$ cat config.mk
export PLATFORM = ihp-sg13g2
export DESIGN_NAME = rv32i_regfile_sb
export DESIGN_NICKNAME = d
export VERILOG_FILES = /design/src/rtl/rv32i_pkg.sv /design/src/rtl/rv32i_sb_counter.sv /design/src/rtl/rv32i_regfile_sb.sv
export SDC_FILE = /design/constraint.sdc
export NUM_CORES = 2
export LEC_CHECK = 0
export ABC_CLOCK_PERIOD_IN_PS = 21500
export BUFFER_PORTS_ARGS = -buffer_cell sg13g2_buf_1
export CAP_MARGIN = 40
export CORE_MARGIN = 20
export CORE_UTILIZATION = 50
export DETAILED_ROUTE_END_ITERATION = 8
export PLACE_DENSITY = 0.7
export SLEW_MARGIN = 40
export SYNTH_ARGS = -nofsm -noshare
export SYNTH_HDL_FRONTEND = slang
export SYNTH_SLANG_ARGS = --single-unit
$ cat constraint.sdc
create_clock -name clk -period 21.5 [get_ports clk]
set_clock_uncertainty 0.1 [all_clocks]
set_input_delay 4.3 -clock clk [delete_from_list [all_inputs] [get_ports clk]]
set_output_delay 4.3 -clock clk [all_outputs]
set_load 0.02 [all_outputs]
$ cat src/rtl/rv32i_pkg.sv
// rtl/rv32i_pkg.sv - shared widths and constants for the RV32I register file and scoreboard
package rv32i_pkg;

  localparam int XLEN       = 32;
  localparam int REG_ADDR_W = 5;
  localparam int NREG       = 32;
  localparam int CNT_W      = 3;

  localparam logic [REG_ADDR_W-1:0] REG_ZERO = 5'd0;

endpackage

$ cat src/rtl/rv32i_sb_counter.sv
// rtl/rv32i_sb_counter.sv - saturating up/down pending-write counter for one register
module rv32i_sb_counter
  import rv32i_pkg::*;
#(
  parameter int CNT_W = rv32i_pkg::CNT_W
) (
  input  logic             clk,
  input  logic             reset,
  input  logic             inc,
  input  logic             dec,
  input  logic             clr,
  output logic [CNT_W-1:0] count,
  output logic             nonzero
);

  localparam logic [CNT_W-1:0] CNT_MAX = '1;

  // inc and dec together cancel; the ends of the range hold instead of wrapping
  always_ff @(posedge clk or posedge reset) begin
    if (reset) begin
      count <= '0;
    end else if (clr) begin
      count <= '0;
    end else if (inc && !dec) begin
      if (count != CNT_MAX) count <= count + CNT_W'(1);
    end else if (dec && !inc) begin
      if (count != '0) count <= count - CNT_W'(1);
    end
  end

  assign nonzero = (count != '0);

endmodule

$ cat src/rtl/rv32i_regfile_sb.sv
// rtl/rv32i_regfile_sb.sv - RV32I register file with write bypass and pending-write scoreboard
module rv32i_regfile_sb
  import rv32i_pkg::*;
#(
  parameter int XLEN  = rv32i_pkg::XLEN,
  parameter int NREG  = rv32i_pkg::NREG,
  parameter int CNT_W = rv32i_pkg::CNT_W
) (
  input  logic                  clk,
  input  logic                  reset,
  input  logic                  wb_en_in,
  input  logic [REG_ADDR_W-1:0] wb_reg_in,
  input  logic [XLEN-1:0]       wb_data_in,
  input  logic [REG_ADDR_W-1:0] rs1_reg,
  input  logic [REG_ADDR_W-1:0] rs2_reg,
  input  logic                  rs1_used,
  input  logic                  rs2_used,
  input  logic                  issue_valid,
  input  logic                  issue_wb_en,
  input  logic [REG_ADDR_W-1:0] issue_rd,
  input  logic                  flush,
  output logic [XLEN-1:0]       rs1_data,
  output logic [XLEN-1:0]       rs2_data,
  output logic                  stall,
  output logic [NREG-1:0]       pending_mask
);

  localparam logic [CNT_W-1:0] CNT_MAX = '1;
  localparam logic [CNT_W-1:0] CNT_ONE = CNT_W'(1);

  logic [XLEN-1:0]  regs [NREG];
  logic [CNT_W-1:0] cnt  [NREG];

  logic wb_hit_rs1, wb_hit_rs2;
  logic src_block1, src_block2, dst_full;
  logic issue_acc;

  // x0 is reset like the rest but never written afterwards
  always_ff @(posedge clk or posedge reset) begin
    if (reset) begin
      for (int i = 0; i < NREG; i++) regs[i] <= '0;
    end else if (wb_en_in && wb_reg_in != REG_ZERO) begin
      regs[wb_reg_in] <= wb_data_in;
    end
  end

  assign wb_hit_rs1 = wb_en_in && (wb_reg_in == rs1_reg) && (rs1_reg != REG_ZERO);
  assign wb_hit_rs2 = wb_en_in && (wb_reg_in == rs2_reg) && (rs2_reg != REG_ZERO);

  always_comb begin
    rs1_data = regs[rs1_reg];
    if (rs1_reg == REG_ZERO) rs1_data = '0;
    else if (wb_hit_rs1)     rs1_data = wb_data_in;
  end

  always_comb begin
    rs2_data = regs[rs2_reg];
    if (rs2_reg == REG_ZERO) rs2_data = '0;
    else if (wb_hit_rs2)     rs2_data = wb_data_in;
  end

  // a landing write that is the only one outstanding is forwarded, so it does not block
  assign src_block1 = rs1_used && (rs1_reg != REG_ZERO) && (cnt[rs1_reg] != '0)
                      && !(wb_hit_rs1 && cnt[rs1_reg] == CNT_ONE);
  assign src_block2 = rs2_used && (rs2_reg != REG_ZERO) && (cnt[rs2_reg] != '0)
                      && !(wb_hit_rs2 && cnt[rs2_reg] == CNT_ONE);
  assign dst_full   = issue_valid && issue_wb_en && (issue_rd != REG_ZERO)
                      && (cnt[issue_rd] == CNT_MAX);

  assign stall     = issue_valid && !flush && (src_block1 || src_block2 || dst_full);
  assign issue_acc = issue_valid && issue_wb_en && (issue_rd != REG_ZERO) && !stall && !flush;

  assign cnt[0]          = '0;
  assign pending_mask[0] = 1'b0;

  for (genvar r = 1; r < NREG; r++) begin : g_cnt
    logic inc_r, dec_r;

    assign inc_r = issue_acc && (issue_rd == REG_ADDR_W'(r));
    assign dec_r = wb_en_in && (wb_reg_in == REG_ADDR_W'(r));

    rv32i_sb_counter #(
      .CNT_W (CNT_W)
    ) u_cnt (
      .clk     (clk),
      .reset   (reset),
      .inc     (inc_r),
      .dec     (dec_r),
      .clr     (flush),
      .count   (cnt[r]),
      .nonzero (pending_mask[r])
    );
  end

endmodule

* Yosys cells after proc, flatten, opt, wreduce, memory -nomap -nowiden
Index checks and enable logic that the tools add are counted.
** Storage, ports and cells
- Bits of input ports :: 60
- Word-level logic and storage cells :: 785
- Output and inout port bits :: 97
- Register bits :: 1117
** Cells by class
- $add $sub $neg :: 62
- Equal/unequal tests :: 129
- Mux-type cells :: 177
- Bitwise logic cells :: 4
- Order comparisons :: 5
- Reductions and logical operators :: 345
** Operators by type and width (number)
- 1024-bit bitwise mux :: 1
- 3-bit two-way mux :: 161
- 32-bit binary-select mux with 5-bit select :: 2
- 32-bit two-way mux :: 9
- 3-bit nonzero test :: 95
- 3-bit inequality test (second input constant) :: 62
- 32-bit demux with 5-bit select :: 1
- 5-bit == test (second input constant) :: 32
- 1-bit logical AND :: 145
- 3-bit by 1-bit adder with 3-bit output (second input constant) :: 31
- 3-bit AND reduction :: 31
- 3-bit by 1-bit subtractor with 3-bit output (second input constant) :: 31
- 5-bit by 4-bit == test with 1-bit output (second input constant) :: 16
- 1-bit logical NOT :: 66
- 3-bit binary-select mux with 5-bit select :: 3
- 5-bit by 3-bit == test with 1-bit output (second input constant) :: 8
- 6-bit >= comparator (second input constant) :: 4
- 5-bit inverter with 6-bit output :: 4
- 5-bit by 2-bit == test with 1-bit output (second input constant) :: 4
- 5-bit nonzero test :: 4
- 5-bit by 1-bit == test with 1-bit output (second input constant) :: 2
- 5-bit == test :: 2
- 5-bit logical NOT :: 2
- 3-bit by 1-bit == test with 1-bit output (second input constant) :: 2
- other kinds (3) :: 4

* Depth between registers and ports, before layout
- Depth in word-level cells :: 20
- Mapped depth :: 17
- Mapped depth without buffers :: 10

* Hierarchy
From an unflattened synthesis, not the netlist that was laid out.
** Unflattened totals
- Cell total of the unflattened synthesis :: 4819
- Area total of the unflattened synthesis :: 114956.0 µm²
** By module, submodules not included
- rv32i_regfile_sb :: sequential area each 48596.9 µm², cells each 4058, area each 103533.7 µm², instances 1
- rv32i_sb_counter (g_cnt[10].u_cnt ...) :: sequential area each 147.0 µm², cells each 25, area each 370.1 µm², instances 24
- rv32i_sb_counter (g_cnt[3].u_cnt ...) :: sequential area each 147.0 µm², cells each 23, area each 362.8 µm², instances 7

* Worst setup path after synthesis
Ideal clock, no wire load.
- Path type :: input to output
- From :: input rs1_reg[2]
- To :: output rs1_data[0]
- Data required time :: 17.100 ns
- Setup slack :: 11.163 ns
- Data arrival time :: 5.937 ns
- Path buffers :: 5
- Stages on the path :: 9
- Path through :: buf_2 buf_4 buf_4 buf_1 buf_1 mux4_1 mux4_1 o21ai_1 o21ai_1
** On the way
- Word-level cells in the longest chain between the ends :: 6
- Elaborated cells on any way between the ends :: 11
- Classes of those cells :: 1 x eq/ne; 5 x mux; 1 x bitwise; 4 x reduce/logical
** RTL lines
- from (decl) :: line rv32i_regfile_sb.sv:14 : input logic [REG_ADDR_W-1:0] rs1_reg,
- 5-bit inverter with 6-bit output (implied by the code) :: line rv32i_regfile_sb.sv:51 : rs1_data = regs[rs1_reg];
- 32-bit binary-select mux with 5-bit select :: line rv32i_regfile_sb.sv:51
- 32-bit two-way mux (implied by the code) (2 in a row) :: line rv32i_regfile_sb.sv:51
- 32-bit two-way mux :: line rv32i_regfile_sb.sv:53 : else if (wb_hit_rs1) rs1_data = wb_data_in;
- 32-bit two-way mux (*) :: line rv32i_regfile_sb.sv:52 : if (rs1_reg == REG_ZERO) rs1_data = '0;
- to (decl) :: line rv32i_regfile_sb.sv:22 : output logic [XLEN-1:0] rs1_data,
Mark *: on every way between the ends. The rest lies on a longest branch, timed or not. The select of a mux whose other input is x is not followed.

* Final worst setup path
- From :: input rs2_reg[0]
- To :: output rs2_data[10]
** On the way
- Word-level cells in the longest chain between the ends :: 6
- Elaborated cells on any way between the ends :: 11
- Classes of those cells :: 1 x eq/ne; 5 x mux; 1 x bitwise; 4 x reduce/logical
** RTL lines
- from (decl) :: line rv32i_regfile_sb.sv:15 : input logic [REG_ADDR_W-1:0] rs2_reg,
- 5-bit inverter with 6-bit output (implied by the code) :: line rv32i_regfile_sb.sv:57 : rs2_data = regs[rs2_reg];
- 32-bit binary-select mux with 5-bit select :: line rv32i_regfile_sb.sv:57
- 32-bit two-way mux (implied by the code) (2 in a row) :: line rv32i_regfile_sb.sv:57
- 32-bit two-way mux :: line rv32i_regfile_sb.sv:59 : else if (wb_hit_rs2) rs2_data = wb_data_in;
- 32-bit two-way mux (*) :: line rv32i_regfile_sb.sv:58 : if (rs2_reg == REG_ZERO) rs2_data = '0;
- to (decl) :: line rv32i_regfile_sb.sv:23 : output logic [XLEN-1:0] rs2_data,
Marked as above.

==> metrics.log <==
[metrics] outcome: complete, but fails checks
[metrics] violated checks: fanout limit
[metrics] Top Usage Layer GRT: Metal2
[metrics] DR pass1 iterations: 7
[metrics] ANT cells: 0
[metrics] Data arrival, critical path: 8.09 ns
[metrics] Avg Cell Area, Syn: 23.37 µm²
[metrics] Hold Crit Start: g_cnt[2].u_cnt.count[0]
[metrics] CP Cell Sequence: buf_1, buf_1, buf_1, buf_1, buf_1, buf_1, buf_1, buf_1, buf_1, mux4_1, mux4_1, nand2b_1, o21ai_1, o21ai_1, buf_1
[metrics] worst supply voltage drop on vdd: 0.8455 mV
[metrics] Clock Tree Root: sg13g2_buf_16
[metrics] number of distinct standard cells referenced by the synthesized netlist: 38
[metrics] Total Wirelength: 264.3 mm
[metrics] number of remaining DRC errors: 0
[metrics] global-route track usage on Metal4: 0.005355
[metrics] pins over their fanout limit: 1
[metrics] RSZ-0062 raised after global routing: false
[metrics] CTS max path bufs: 4
[metrics] post-DR vias/cell: 8.170
[metrics] Crit Path Category: primary input to output pin
[metrics] top post-synthesis cells by area: sg13g2_dfrbpq_1, sg13g2_mux4_1, sg13g2_mux2_1, sg13g2_buf_1, sg13g2_o21ai_1
[metrics] Metal2 Track Usage GR: 0.2902
[metrics] leakage dissipation: 7288 nW
[metrics] sinks on the clock net: 1085
[metrics] Total Routing Usage GR: 0.1247
[metrics] synth-to-layout area growth: 8.956%
[metrics] start of the worst register-to-register path: g_cnt[11].u_cnt.count[1]
[metrics] maximum fanout count along the critical path: 8
[metrics] most frequent standard cell in the layout excluding fill and tap cells: sg13g2_mux2_1
[metrics] average wire length per cell after detail routing: 49.52 µm
[metrics] number of I/O pins: 157
[metrics] kind of capture point of the worst setup path: output pin
[metrics] Syn Inst Count: 4868
[metrics] startpoint types: primary input
[metrics] hold bufs inserted after CTS: 0
[metrics] n_taps: 0
[metrics] most used cells in the layout excluding fill and tap cells: sg13g2_mux2_1, sg13g2_dfrbpq_1, sg13g2_buf_1, sg13g2_mux4_1, sg13g2_nand2_1
[metrics] CP peak stage delay: 0.38 ns
[metrics] top cell type by total area after synthesis: sg13g2_dfrbpq_1
[metrics] critical path data required time: 17.10 ns
[metrics] row cnt: 125
[metrics] largest net degree at the start of global routing: 17
[metrics] core outline area: 225200 µm²
[metrics] total of flip-flops plus latches after synthesis: 1085
[metrics] count of antenna-violating nets left after detailed routing: 0
[metrics] net count of the mapped netlist: 4928
[metrics] Worst setup startpoint: rs2_reg[0]
[metrics] share of final-layout standard cells stronger than drive strength 1: 0.04197
[metrics] Die Y-Extent: 517.0 µm
[metrics] total of endpoints with negative setup slack in the final report: 0
[metrics] worst-case headroom to the max-slew limit: 0.6502
[metrics] ratio of final minimum period to clock period: 0.5811
[metrics] Metal3 track demand over resource in global routing: 0.2105
[metrics] CTS buffer count: 185
[metrics] Cell Pwr Density: 49.29 nW/µm²
[metrics] Synthesis Warnings: 1
[metrics] initial antenna violation count: 0
[metrics] CP max stage cell: sg13g2_buf_1
[metrics] maxcap violations: 0
[metrics] proportion of synthesized chip area in sequential cells: 0.4672
[metrics] Layout Nets: 5390
[metrics] pre-CTS WS: 9.024 ns
[metrics] path class of the lowest-slack min-delay path: flop to flop
[metrics] count of final hold-check violations: 0
[metrics] Clk Latency, worst-skew pair: 0.43 ns
[metrics] area fraction of the dominant cell type after synthesis: 0.4672
[metrics] setup repair bufs after CTS: 0
[metrics] post-synthesis cell area: 113800 µm²
[metrics] final worst path period need: 12.49 ns
[metrics] final number of max-transition violations: 0
[metrics] number of global-route vias before repair: 44730
[metrics] least setup slack across all paths after layout: 9.006 ns
[metrics] cell with the most instances on the worst path: sg13g2_buf_1
[metrics] total of buffers placed on input and output ports: 155
[metrics] final cell count without fillers: 5337
[metrics] number of cells in the design after placement: 5143
[metrics] CTS tree: built
[metrics] effective utilization at floorplan: 0.5052
[metrics] CTS-repair resized insts: 0
[metrics] overflow left after global routing: 0
[metrics] Starting DRT DRC Count: 3062
[metrics] Die Width: 517.0 µm
[metrics] first-pass GRT wire length: 382.0 mm
[metrics] Tightest Pin Transition: 0.8770 ns
[metrics] Max H-tree Level: 5
[metrics] setup TNS: 0 ns
[metrics] vias post-DR: 43600
[metrics] Max Clock Freq: 80.04 MHz
[metrics] Detail Placement HPWL: 196.8 mm
[metrics] final weighted congestion of routability-driven global placement: 0.5071
[metrics] area of the die: 267300 µm²
[metrics] register clock-pin slew on the reported worst setup and hold paths: 0.03 ns
[cell usage after synthesis]
library cell	count
sg13g2_dfrbpq_1	1085
sg13g2_and3_1	10
sg13g2_a21oi_2	2
sg13g2_or4_1	12
sg13g2_nor4_1	24
sg13g2_or2_1	27
sg13g2_buf_8	17
sg13g2_buf_16	3
sg13g2_nor2_1	115
sg13g2_buf_1	598
sg13g2_nand2_1	232
sg13g2_nor3_1	91
sg13g2_mux2_1	1088
sg13g2_nand3_1	76
sg13g2_a22oi_1	53
sg13g2_nor4_2	5
sg13g2_a21oi_1	92
sg13g2_and4_1	10
sg13g2_inv_1	101
sg13g2_nor3_2	10
sg13g2_nor2_2	8
sg13g2_tielo	1
sg13g2_inv_2	2
sg13g2_nand3b_1	25
sg13g2_nor2b_1	28
sg13g2_xor2_1	10
sg13g2_o21ai_1	217
sg13g2_nand2b_1	100
sg13g2_a221oi_1	76
sg13g2_xnor2_1	18
sg13g2_nand4_1	44
sg13g2_buf_4	15
sg13g2_or3_1	6
sg13g2_and2_1	19
sg13g2_or3_2	1
sg13g2_a21o_1	12
sg13g2_buf_2	56
sg13g2_mux4_1	579
[area by class of cell]
cell class	instances	area (µm²)
Multi-Input combinational cell	2990	54440
Clock buffer	194	8778
Timing Repair Buffer	964	7013
Sequential cell	1085	53150
Tie cell	1	7.258
Inverter	103	566.1
Fill cell	11000	101300
[state kept, by name, indices dropped and copies added, names as in the netlist]
signal / count
g_cnt.u_cnt.count: 93
regs: 992
[path summary, 6_finish.rpt]
check                                                end  cells past startpoint  slack, ns
worst max-delay path                        rs2_data[10]                     15       9.01
worst min-delay path             g_cnt[2].u_cnt.count[0]                      1       0.20
worst max register to register   g_cnt[7].u_cnt.count[0]                     11      18.42
worst min register to register   g_cnt[2].u_cnt.count[0]                      1       0.20
max in group asynchronous                      regs[246]                     12      14.67
min in group asynchronous       g_cnt[12].u_cnt.count[1]                      2       4.03
[report_power, final]
group | internal [mW] | switching, mW
Sequential | 3.20 | 0.196
Clock | 1.31 | 0.652
Combinational | 0.456 | 0.289
[through the flow]
stage	util	area [µm²]	hold slack [ns]	total power, mW
after floorplan	-	113800	0.2082	4.033
after global placement	0.5113	115200	0.2042	4.131
after detailed placement	0.5114	115200	0.1918	4.146
after CTS	0.5504	124000	0.2024	6.088
after global routing	0.5504	124000	0.2257	6.246
final	0.5504	124000	0.2002	6.110
[worst max-delay path: cells and delay by family]
family / cells / cell delay [ns]
buf+inv: 10 / 3.04
compound gates: 2 / 0.13
simple gates: 1 / 0.09
mux: 2 / 0.51
[metal layers]
layer	vias to the layer above	wire length, µm
Metal5	-	330
Metal1	20510	-
Metal3	1479	123800
Metal4	47	11810
Metal2	21570	128400
[logic make-up (layout without fill, tap and decap cells)]
family / count (synthesis) / count (layout) / synth area share
flip-flops: 1085 / 1085 / 0.4672
AND/OR/NAND/NOR: 843 / 843 / 0.06651
buffers and inverters: 792 / 1261 / 0.05421
other: 1 / 1 / 0.00006379
AO/OA/AOI/OAI: 452 / 452 / 0.04099
XOR/XNOR: 28 / 28 / 0.003573
multiplexers: 1667 / 1667 / 0.3674
No activity file was read; power rests on OpenSTA's default activity.
